--- src/rtl/alu_writeback_stage_pkg.sv ---
// Shared definitions for the ALU writeback stage: flag bit positions and FIFO entry layout.
// Entry layout (MSB..LSB): {flags_we, rd_we, rd, flags, data}.
// Sticky subset helper: {nan, subnormal, inf, overflow}.
package alu_writeback_stage_pkg;

  // Status flag vector is {nan,subnormal,inf,cout,zero,negative,overflow}
  localparam int FLAGS_W  = 7;
  localparam int FLG_OVF  = 0;
  localparam int FLG_NEG  = 1;
  localparam int FLG_ZERO = 2;
  localparam int FLG_COUT = 3;
  localparam int FLG_INF  = 4;
  localparam int FLG_SUB  = 5;
  localparam int FLG_NAN  = 6;

  localparam int STICKY_W = 4;

  // Default datapath widths, matching the 16-bit ALU and a 16-entry register file
  localparam int DATA_W_DEF = 16;
  localparam int RD_W_DEF   = 4;

  // Entry field offsets; data occupies [data_w-1:0]
  function automatic int e_flags_lsb(input int data_w);
    return data_w;
  endfunction

  function automatic int e_rd_lsb(input int data_w);
    return data_w + FLAGS_W;
  endfunction

  function automatic int e_rd_we_bit(input int data_w, input int rd_w);
    return data_w + FLAGS_W + rd_w;
  endfunction

  function automatic int e_flags_we_bit(input int data_w, input int rd_w);
    return data_w + FLAGS_W + rd_w + 1;
  endfunction

  function automatic int entry_w(input int data_w, input int rd_w);
    return data_w + FLAGS_W + rd_w + 2;
  endfunction

  // Extract the accumulating subset of the flags
  function automatic logic [STICKY_W-1:0] sticky_bits(input logic [FLAGS_W-1:0] f);
    return {f[FLG_NAN], f[FLG_SUB], f[FLG_INF], f[FLG_OVF]};
  endfunction

endpackage

--- src/rtl/alu_wb_fifo.sv ---
// Generic DEPTH x WIDTH synchronous FIFO with occupancy count and full/empty flags.
// Latency: a pushed word is visible at rdata_o one edge after the push.
// Backpressure: push while full and pop while empty are ignored internally.
module alu_wb_fifo #(
  parameter int DEPTH = 2,
  parameter int WIDTH = 8
) (
  input  logic             clk,
  input  logic             rst_n,
  input  logic             push_i,
  input  logic [WIDTH-1:0] wdata_i,
  input  logic             pop_i,
  output logic [WIDTH-1:0] rdata_o,
  output logic             full_o,
  output logic             empty_o
);

  localparam int PTR_W = (DEPTH > 1) ? $clog2(DEPTH) : 1;
  localparam int CNT_W = PTR_W + 1;

  logic [WIDTH-1:0] mem_q [DEPTH];
  logic [PTR_W-1:0] wr_ptr_q, wr_ptr_d;
  logic [PTR_W-1:0] rd_ptr_q, rd_ptr_d;
  logic [CNT_W-1:0] count_q, count_d;
  logic             do_push;
  logic             do_pop;

  assign full_o  = (count_q == CNT_W'(DEPTH));
  assign empty_o = (count_q == '0);
  assign do_push = push_i & ~full_o;
  assign do_pop  = pop_i & ~empty_o;
  assign rdata_o = mem_q[rd_ptr_q];

  // Next-state pointers and count; pointers wrap naturally as DEPTH is a power of two
  always_comb begin
    wr_ptr_d = wr_ptr_q;
    rd_ptr_d = rd_ptr_q;
    count_d  = count_q;
    if (do_push) wr_ptr_d = wr_ptr_q + PTR_W'(1);
    if (do_pop)  rd_ptr_d = rd_ptr_q + PTR_W'(1);
    case ({do_push, do_pop})
      2'b10:   count_d = count_q + CNT_W'(1);
      2'b01:   count_d = count_q - CNT_W'(1);
      default: count_d = count_q;
    endcase
  end

  // Pointer and count registers; reset discards all stored entries
  always_ff @(posedge clk or negedge rst_n) begin
    if (!rst_n) begin
      wr_ptr_q <= '0;
      rd_ptr_q <= '0;
      count_q  <= '0;
    end else begin
      wr_ptr_q <= wr_ptr_d;
      rd_ptr_q <= rd_ptr_d;
      count_q  <= count_d;
    end
  end

  // Storage array; contents are only meaningful while count covers them, so no reset
  always_ff @(posedge clk) begin
    if (do_push) mem_q[wr_ptr_q] <= wdata_i;
  end

endmodule

--- src/rtl/alu_writeback_stage.sv ---
// ALU result/writeback stage: buffers results in a FIFO, retires to the register file, updates status.
// Latency: one edge from accepted push to wb_valid; no same-cycle bypass.
// Backpressure: in_ready is registered state (full/reset), never combinational from wb_ready.
// Optional feature macro: ALU_WB_STICKY_FLAGS_EN enables the sticky {nan,subnormal,inf,overflow} register.
module alu_writeback_stage
  import alu_writeback_stage_pkg::*;
#(
  parameter int DEPTH  = 2,
  parameter int RD_W   = RD_W_DEF,
  parameter int DATA_W = DATA_W_DEF
) (
  input  logic                clk,
  input  logic                rst_n,
  input  logic                in_valid,
  output logic                in_ready,
  input  logic [DATA_W-1:0]   in_r,
  input  logic [FLAGS_W-1:0]  in_flags,
  input  logic [RD_W-1:0]     in_rd,
  input  logic                in_rd_we,
  input  logic                in_flags_we,
  output logic                wb_valid,
  input  logic                wb_ready,
  output logic [DATA_W-1:0]   wb_data,
  output logic [RD_W-1:0]     wb_rd,
  output logic                wb_we,
  output logic [FLAGS_W-1:0]  status_flags,
  output logic [STICKY_W-1:0] sticky_flags,
  input  logic                sticky_clr
);

  localparam int FLAGS_LSB = e_flags_lsb(DATA_W);
  localparam int RD_LSB    = e_rd_lsb(DATA_W);
  localparam int RD_WE_BIT = e_rd_we_bit(DATA_W, RD_W);
  localparam int F_WE_BIT  = e_flags_we_bit(DATA_W, RD_W);
  localparam int ENTRY_W   = entry_w(DATA_W, RD_W);

  logic [ENTRY_W-1:0] in_entry;
  logic [ENTRY_W-1:0] head;
  logic               fifo_full;
  logic               fifo_empty;
  logic               push;
  logic               pop;

  logic [DATA_W-1:0]  head_data;
  logic [FLAGS_W-1:0] head_flags;
  logic [RD_W-1:0]    head_rd;
  logic               head_rd_we;
  logic               head_flags_we;

  // Holds in_ready low while reset is asserted and until the first edge after release
  logic               ready_arm_q;
  logic [FLAGS_W-1:0] status_q, status_d;

  assign in_entry = {in_flags_we, in_rd_we, in_rd, in_flags, in_r};

  assign head_data     = head[DATA_W-1:0];
  assign head_flags    = head[FLAGS_LSB +: FLAGS_W];
  assign head_rd       = head[RD_LSB +: RD_W];
  assign head_rd_we    = head[RD_WE_BIT];
  assign head_flags_we = head[F_WE_BIT];

  // Ready depends only on registered state: full refuses a push even when a pop coincides
  assign in_ready = ready_arm_q & ~fifo_full;
  assign wb_valid = ~fifo_empty;
  assign push     = in_valid & in_ready;
  assign pop      = wb_valid & wb_ready;

  // Head fields are forced to zero when nothing is queued so stale storage never leaks out
  assign wb_data = wb_valid ? head_data : '0;
  assign wb_rd   = wb_valid ? head_rd   : '0;
  assign wb_we   = wb_valid & head_rd_we;

  assign status_flags = status_q;

  alu_wb_fifo #(
    .DEPTH (DEPTH),
    .WIDTH (ENTRY_W)
  ) u_fifo (
    .clk     (clk),
    .rst_n   (rst_n),
    .push_i  (push),
    .wdata_i (in_entry),
    .pop_i   (pop),
    .rdata_o (head),
    .full_o  (fifo_full),
    .empty_o (fifo_empty)
  );

  // Arm the input handshake on the first edge after reset release
  always_ff @(posedge clk or negedge rst_n) begin
    if (!rst_n) ready_arm_q <= 1'b0;
    else        ready_arm_q <= 1'b1;
  end

  // Architectural flags follow the last retired flag-writing op
  always_comb begin
    status_d = status_q;
    if (pop && head_flags_we) status_d = head_flags;
  end

  // Status register
  always_ff @(posedge clk or negedge rst_n) begin
    if (!rst_n) status_q <= '0;
    else        status_q <= status_d;
  end

`ifdef ALU_WB_STICKY_FLAGS_EN
  logic [STICKY_W-1:0] sticky_q, sticky_d;

  // Every retire contributes; a clear wipes only history, not the bits retiring this cycle
  always_comb begin
    sticky_d = sticky_q;
    if (pop)             sticky_d = (sticky_clr ? '0 : sticky_q) | sticky_bits(head_flags);
    else if (sticky_clr) sticky_d = '0;
  end

  // Sticky register
  always_ff @(posedge clk or negedge rst_n) begin
    if (!rst_n) sticky_q <= '0;
    else        sticky_q <= sticky_d;
  end

  assign sticky_flags = sticky_q;
`else
  logic sticky_clr_unused;

  assign sticky_clr_unused = sticky_clr;
  assign sticky_flags      = '0;
`endif

endmodule

--- config.mk ---
export PLATFORM = ihp-sg13g2
export DESIGN_NAME = alu_writeback_stage
export DESIGN_NICKNAME = d
export VERILOG_FILES = /design/src/rtl/alu_writeback_stage_pkg.sv /design/src/rtl/alu_wb_fifo.sv /design/src/rtl/alu_writeback_stage.sv
export SDC_FILE = /design/constraint.sdc
export NUM_CORES = 1
export LEC_CHECK = 0
export BUFFER_PORTS_ARGS = -buffer_cell sg13g2_buf_2
export CORE_AREA = 25 25 135 138
export DETAILED_ROUTE_END_ITERATION = 7
export DIE_AREA = 0 0 160 163
export GPL_TIMING_DRIVEN = 0
export PLACE_DENSITY = 0.83
export SYNTH_ARGS = -nofsm -noshare
export SYNTH_HDL_FRONTEND = slang
export SYNTH_HIERARCHICAL = 1
export SYNTH_SLANG_ARGS = --single-unit
--- constraint.sdc ---
create_clock -name clk -period 1.43 [get_ports clk]
set_input_delay 0.286 -clock clk [delete_from_list [all_inputs] [get_ports clk]]
set_output_delay 0.286 -clock clk [all_outputs]
set_load 0.05 [all_outputs]
### Word-level counts from Yosys, hierarchy flattened

Memory sizes are Yosys's and may differ from the RTL's.
Cells that the tools add are included.
Widths: inputs -> output; s select.

| storage, ports and cells | value |
|---|---|
| bits in registers | 12 |
| memory bits (writable) | 58 |
| input bits | 34 |
| memories kept | 1 |

Memory list:

| name | words | width | read ports | clocked after memory_dff | write ports | RTL line | RTL |
|---|---|---|---|---|---|---|---|
| u_fifo.mem_q | 2 | 29 | 1 | 0 | 1 | alu_wb_fifo.sv:21 | `logic [WIDTH-1:0] mem_q [DEPTH];` |

| operators by class | value |
|---|---|
| reductions and logical operators | 3 |
| add/subtract/negate cells | 4 |
| muxes and demuxes | 5 |
| equal/unequal tests | 3 |
| bitwise gates (word level) | 8 |

Operators by type and width:

| operator | number |
|---|---|
| $mux 16 | 1 |
| $and 1x1->1 | 6 |
| $eq 2x2->1 const B | 2 |
| $mux 4 | 1 |
| $pmux 2 s2 | 1 |
| $add 1x1->1 const B | 2 |
| $add 2x1->2 const B | 1 |
| $eq 2x1->1 const B | 1 |
| $logic_not 2->1 | 1 |
| $mux 1 | 2 |
| $not 1->1 | 2 |
| $reduce_bool 2->1 | 1 |
| $sub 2x1->2 const B | 1 |
| $logic_and 1x1->1 | 1 |

### Logic depth before layout (Yosys ltp)

Gate-level depths: netlist (run 1).

| depth | value |
|---|---|
| depth after elaboration | 7 |
| depth in mapped cells | 8 |
| gate-level depth less buffers | 6 |

### Hierarchy

Netlist (run 1), hierarchy kept.

By module, submodules not included:

| module | times used | seq. area each (sq um) | cells an instance | area each (sq um) |
|---|---|---|---|---|
| alu_wb_fifo | 1 | 3,037.3 | 179 | 4,971.5 |
| alu_writeback_stage | 1 | 391.9 | 50 | 827.4 |

### Least setup slack after synthesis (run 1)

OpenSTA, ideal clock, no wires.

| timing path | value |
|---|---|
| path type | reg-to-reg |
| start | register u_fifo.count_q[1] |
| end | memory u_fifo/mem_q[1][18] in the netlist's numbering |
| data required time | 1.308 ns |
| buffers on the path | 2 |
| stages on the path, launching flop included | 9 |
| period minus slack after synthesis | 1.554 ns |
| setup slack | -0.124 ns |
| arrival time | 1.433 ns |
| path through | dfrbpq_1 nor2b_2 nor2b_1 and2_1 inv_1 nor3_2 buf_8 buf_8 mux2_1 |

| between the ends | value |
|---|---|
| cells in the longest elaborated chain, start to end | 7 |

Ends and longest elaborated chain:

| what | RTL line | RTL |
|---|---|---|
| from (decl) | alu_wb_fifo.sv:24 | `logic [CNT_W-1:0] count_q, count_d;` |
| from (signal assigned) | alu_wb_fifo.sv:57 | `count_q <= count_d;` |
| $eq 2x2->1 | alu_wb_fifo.sv:28 | `assign full_o = (count_q == CNT_W'(DEPTH));` |
| net fifo_full | alu_writeback_stage.sv:39 | `logic fifo_full;` |
| $not 1->1 | alu_writeback_stage.sv:63 | `assign in_ready = ready_arm_q & ~fifo_full;` |
| $and 1x1->1 | alu_writeback_stage.sv:63 |  |
| net in_ready | alu_writeback_stage.sv:15 | `output logic in_ready,` |
| $and 1x1->1 | alu_writeback_stage.sv:65 | `assign push = in_valid & in_ready;` |
| net push | alu_writeback_stage.sv:41 | `logic push;` |
| $and 1x1->1 | alu_wb_fifo.sv:30 | `assign do_push = push_i & ~full_o;` |
| $mux 1 | alu_wb_fifo.sv:63 | `if (do_push) mem_q[wr_ptr_q] <= wdata_i;` |
| $mux 1 (not written as such) | alu_wb_fifo.sv:63 |  |
| to (decl) | alu_wb_fifo.sv:21 |  |

The timed path passes the listed nets, and every way through them passes these cells.

### Worst setup path in the final report (run 1)

| timing path | value |
|---|---|
| start | register u_fifo.rd_ptr_q |
| end | output wb_data[5] |

| between the ends | value |
|---|---|
| cells in the longest elaborated chain, start to end | 2 |

Ends and longest elaborated chain:

| what | RTL line | RTL |
|---|---|---|
| from (decl) | alu_wb_fifo.sv:23 | `logic [PTR_W-1:0] rd_ptr_q, rd_ptr_d;` |
| from (signal assigned) | alu_wb_fifo.sv:56 | `rd_ptr_q <= rd_ptr_d;` |
| $mem_v2 2x29 | n/a |  |
| net head[5] | alu_writeback_stage.sv:38 | `logic [ENTRY_W-1:0] head;` |
| $mux 16 | alu_writeback_stage.sv:69 | `assign wb_data = wb_valid ? head_data : '0;` |
| to (decl) | alu_writeback_stage.sv:23 | `output logic [DATA_W-1:0] wb_data,` |

The timed path passes the listed nets, and every way through them passes these cells.

==> metrics.txt, run 1 <==
pwr/cell area 1260 nW/µm²; # diodes 0; wl on Metal2 6050 µm; clock tree buffer depth 2; H-tree Lvls 4; Setup-failing EPs final 0; # IOs 68; Reg area 3430 µm²; final period utilization 0.958; Fill cells 555; total grt overflow 0; max-fanout violation count 1; CP startpoint u_fifo/rd_ptr_q$_DFFE_PN0P_; post-detailed-routing wire length 10,800 µm; Chip Width 160 µm; CP endpoint kind output pin; number of global-route vias before repair 2,270; Pwr Total 10,000 µW; Final ANT Viol Nets 0; Non-Filler Instances 400; Least-Margin Pin Slew 0.240 ns; Critical Path AT 1.08 ns; Starting DRT DRC Count 75; commonest non-fill, non-tap cell in the layout mux2_1; Slew HR 0.904; IO Port Bufs 62; RSZ-0062 raised after global routing true; Setup Crit Path Kind reg -> out; status finished, violations left; GP Congestion 0.520; fraction of layout cells with a size suffix above 1 0.325; Final Core Density 0.662; final hold viol count 0; Syn Inst Count 229; area delta synth->final 37.0%; Via Count 2,033; post-synth cell types 19; area leader, netlist dfrbpq_1; Seq/Total Area, Yosys 0.591; synthesized flop and latch total 70; Max Cap Viol 0; area of the multi-input gates 2190 µm²; Area after DPL 6890 µm²; DRT Pass-1 Iters 4; Worst-Skew Late Latency 0.33 ns; Root Buffer buf_4; most frequent cells in the layout mux2_1 (94), dfrbpq_1 (67), tiehi (59), buf_2 (49), buf_8 (48); Worst EP required 1.14 ns; first-pass GRT wire length 16,100 µm; clock buffer count from CTS 17; TritonCTS clock tree built; reg2reg start u_fifo/count_q[1]$_DFFE_PN0P_; FMAX 730 MHz; synth warn 4; CTS sink count 70; clock skew 0.00445 ns; worst-path fanout max 8; VDD IR max 12,600 µV; initial antenna violation count 0; violated checks fanout limit; Metal4 wire len 110 µm; Setup crit start kind flop; share of the synthesized area in the top cell type 0.591; Cell Area, Synth 5800 µm²; synthesized area per cell 25.3 µm²; DP HPWL 8310 µm; Cells after DPL 364; Nets 426; # DRC 0; die area 26,100 µm²; Non-Filler Cell Area, Final 7950 µm²; crit path time final 1.37 ns; # Taps 0; Clock transition at path regs 0.03 ns; WL per Instance 27.1 µm; Initial Util 0.483; Final Slew Violations 0; Core Area 12,000 µm²; synth top area cells dfrbpq_1 (59%), mux2_1 (29%), nor2b_1 (3.8%); worst min path class in -> reg; Metal3 wire len 4660 µm; DIE HEIGHT 163 µm; static leakage 0.323 µW; hold path start in_r[12]; GRT Total Usage 0.0577; pin count of the biggest net entering global routing 17; vias per cell 5.08; row count 29
[worst max-delay path, cell delays in order (launching register included)]
cell	delay [ns]
dfrbpq_2	0.21
buf_8	0.09
buf_16	0.08
mux2_1	0.14
nor2b_2	0.13
buf_8	0.10
[stage by stage]
stage	hold WS [ns]	worst slack (ns)	TNS, ns
detailed placement	0.309	-0.450	-9.04
CTS	0.138	0.00220	0
floorplan	0.298	0.0620	0
global placement	0.308	0.138	0
global route	0.123	-0.0228	-0.0844
finish	0.150	0.0599	0
[cell usage after synthesis]
master / number
nand3_1: 1
nand2b_1: 2
buf_4: 2
a21oi_1: 3
tiehi: 2
inv_1: 3
mux2_1: 94
tielo: 1
nor2b_2: 1
nor2_1: 2
nor2b_1: 24
o21ai_1: 4
nand3b_1: 1
buf_1: 9
dfrbpq_1: 70
buf_8: 5
nor3_2: 2
xnor2_1: 1
and2_1: 2
[layer usage]
metal   part of all wire  vias to the layer above  track usage
Metal1                 -                     1116            -
Metal2              0.56                      903        0.146
Metal3              0.43                       14       0.0917
Metal4             0.010                        0            0
Metal5                 0                        -            0
[final timing paths]
path,to,cells after the start,slack (ns)
worst min register to register,u_fifo/mem_q[0][8]$_DFFE_PP_,1,0.32
worst max-delay path,wb_data[5],5,0.06
worst max register to register,u_fifo/mem_q[1][11]$_DFFE_PP_,9,0.09
max in group asynchronous,ready_arm_q$_DFF_PN0_,2,1.01
min in group asynchronous,status_flags[5]$_DFFE_PN0P_,2,0.27
worst min-delay path,u_fifo/mem_q[1][12]$_DFFE_PP_,2,0.15
[timing repair]
item | 4_1_cts | 5_1_grt
endpoints found under the setup margin | 70 | 51
pin swaps | 3 | 2
resized for setup | 31 | 65
setup buffers | 3 | 6
hold buffers | 0 | 0
[flip-flops by register name, indices dropped and copies added, names as in the netlist]
register	flops
u_fifo/mem_q	58
ready_arm_q	1
u_fifo/count_q	2
status_flags	7
u_fifo/rd_ptr_q	1
u_fifo/wr_ptr_q	1
[area by class of cell]
cell class,instances,area share
tie,63,0.0575
inverter,3,0.00228
sequential,70,0.432
clock buffer,17,0.0493
timing repair buffer,84,0.143
clock inverter,10,0.00685
multi-input combinational,137,0.276
buffer,16,0.0329
[cell families after synthesis]
logic type / synth area share
xor gates and xnor gates: 0.00250
and+or+nand+nor: 0.0579
other: 0.00375
muxes: 0.294
AOI/OAI and AO/OA: 0.0110
DFF: 0.591
buffers and inverters: 0.0394
[power breakdown]
| part | total [µW] | internal [µW] | switching [µW] |
|---|---|---|---|
| combinational | 4280 | 2420 | 1850 |
| sequential | 4340 | 3990 | 348 |
| clock | 1410 | 863 | 543 |
Power figures use the tool's default switching activity.
==> inputs of run 2 (changes only) <==
--- a/config.mk
+++ b/config.mk
@@ -6,9 +6,9 @@
 export NUM_CORES = 1
 export LEC_CHECK = 0
 export BUFFER_PORTS_ARGS = -buffer_cell sg13g2_buf_2
-export CORE_AREA = 25 25 135 138
+export CORE_AREA = 22 22 132 135
 export DETAILED_ROUTE_END_ITERATION = 7
-export DIE_AREA = 0 0 160 163
+export DIE_AREA = 0 0 154 157
 export GPL_TIMING_DRIVEN = 0
 export PLACE_DENSITY = 0.83
 export SYNTH_ARGS = -nofsm -noshare
==> run 2 against run 1 <==
The flow still finishes with violations (fanout limit). Routed wire length down 1.6%. Sequential power is essentially flat. Register-to-register slack about the same. Clock power is essentially flat.
==> metrics.txt, run 2 (synthesis gave the netlist of run 1 again) <==
CTS sink count 70; first-pass GRT wire length 16,000 µm; WP depth 5; clock tree buffer depth 2; hold path start in_r[11]; most frequent cells in the layout mux2_1 (94), dfrbpq_1 (67), tiehi (59), buf_2 (46), buf_8 (45); reg-to-reg slack, setup 0.09 ns; Root Buffer buf_4; RSZ-0062 raised after global routing true; Metal3 wire len 4600 µm; # IOs 68; GRT Total Usage 0.0628; crit path time final 1.38 ns; total grt overflow 0; IO Port Bufs 62; worst hold path endpoint u_fifo/mem_q[0][11]$_DFFE_PP_; DP HPWL 8140 µm; vias per cell 5.02; # diodes 0; row count 29; Final Core Density 0.666; pwr/cell area 1260 nW/µm²; worst-path cell chain buf_8 -> buf_16 -> mux2_1 -> nor2b_2 -> buf_8; number of global-route vias before repair 2,271; Hold Crit Depth 2; TritonCTS clock tree built; Least-Margin Pin Slew 0.251 ns; Clock transition at path regs 0.03 ns; Nets 430; post-place setup slack -0.487 ns; CP bufs+invs 3; CP endpoint kind output pin; Chip Width 154 µm; final worst slack 0.0524 ns; wl on Metal2 6020 µm; R2R cell count 9; most frequent CP cell buf_8; worst min path class in -> reg; Area after DPL 6890 µm²; status finished, violations left; violated checks fanout limit; die area 24,200 µm²; post-detailed-routing wire length 10,600 µm; FMAX 726 MHz; # DRC 0; Worst-Skew Late Latency 0.33 ns; max-fanout violation count 1; DIE HEIGHT 157 µm; final hold viol count 0; Setup crit start kind flop; area delta synth->final 38.4%; Via Count 2,027; DRT Pass-1 Iters 4; Initial Util 0.481; GP Congestion 0.530; reg2reg start u_fifo/count_q[1]$_DFFE_PN0P_; static leakage 0.326 µW; Non-Filler Cell Area, Final 8030 µm²; Largest register FFs 58; worst-path fanout max 7; Setup Crit Path Kind reg -> out; Max stage delay on crit path 0.22 ns; Worst EP required 1.14 ns; VDD IR max 17,200 µV; Core Area 12,000 µm²; Slew HR 0.900; Critical Path Slowest Stage Cell dfrbpq_2; Max Cap Viol 0; Setup-failing EPs final 0; final period utilization 0.963; H-tree Lvls 4; clock skew 0.00237 ns; # Taps 0; CP delay by family, top buffers and inverters; Final Slew Violations 0; commonest non-fill, non-tap cell in the layout mux2_1; Critical Path AT 1.09 ns; WL per Instance 26.4 µm; pin count of the biggest net entering global routing 17; Biggest register u_fifo/mem_q; initial antenna violation count 0; fraction of layout cells with a size suffix above 1 0.322; Final ANT Viol Nets 0; clock buffer count from CTS 17; FF-to-FF End u_fifo/mem_q[0][12]$_DFFE_PP_; Metal4 wire len 29 µm; Starting DRT DRC Count 73
==> run 2: cell types whose count changed in the layout (fill, tap and decap cells not counted), sizes merged <==
cell / before / now
buf: 117 / 121
==> run 2: metrics by stage <==
step / TNS [ns] / hold slack [ns] / cells / total power [µW]
after detailed placement: -9.26 / 0.309 / 364 / 7670
after floorplan: 0 / 0.298 / 289 / 6770
after CTS: 0 / 0.134 / 393 / 9510
final: 0 / 0.149 / 404 / 10100
after global placement: 0 / 0.308 / 351 / 7510
after global routing: -0.205 / 0.113 / 404 / 10500
==> run 2: cell type report <==
cell class | count | area, µm²
Fill cell | 549 | 4020
Clock inverter | 10 | 54.4
Sequential cell | 70 | 3430
Buffer | 16 | 263
Tie cell | 63 | 457
Multi-Input combinational cell | 137 | 2190
Timing Repair Buffer | 88 | 1210
Inverter | 3 | 18.1
Clock buffer | 17 | 392
==> run 2: worst max-delay path by stage <==
stage,slack [ns],startpoint,endpoint
6_report,0.05,u_fifo/rd_ptr_q$_DFFE_PN0P_,wb_data[10]
3_3_place_gp,0.13,u_fifo/count_q[0]$_DFFE_PN0P_,u_fifo/mem_q[1][21]$_DFFE_PP_
3_5_place_dp,-0.49,u_fifo/count_q[0]$_DFFE_PN0P_,u_fifo/mem_q[1][21]$_DFFE_PP_
2_1_floorplan,0.06,u_fifo/count_q[1]$_DFFE_PN0P_,u_fifo/mem_q[1][18]$_DFFE_PP_
4_1_cts,0.0006,u_fifo/rd_ptr_q$_DFFE_PN0P_,wb_data[6]
5_1_grt,-0.05,u_fifo/rd_ptr_q$_DFFE_PN0P_,wb_rd[0]
==> run 2: repair_timing <==
item	CTS	global route
hold buffers	0	0
setup endpoints to repair	71	44
resized for setup	55	45
pin swaps	2	2
setup buffers	2	11
cloned	0	0
==> run 2: routing by layer <==
| metal | GRT usage | share of wire | up-vias |
|---|---|---|---|
| Metal1 | - | - | 1135 |
| Metal3 | 0.0993 | 0.43 | 6 |
| Metal2 | 0.160 | 0.57 | 886 |
| Metal4 | 0 | 0.0027 | 0 |
| Metal5 | 0 | 0 | - |
==> run 2: report_power, final <==
| group | switching, µW | total [µW] | internal, µW |
|---|---|---|---|
| Clock | 534 | 1400 | 863 |
| Sequential | 349 | 4340 | 3990 |
| Combinational | 1880 | 4380 | 2500 |
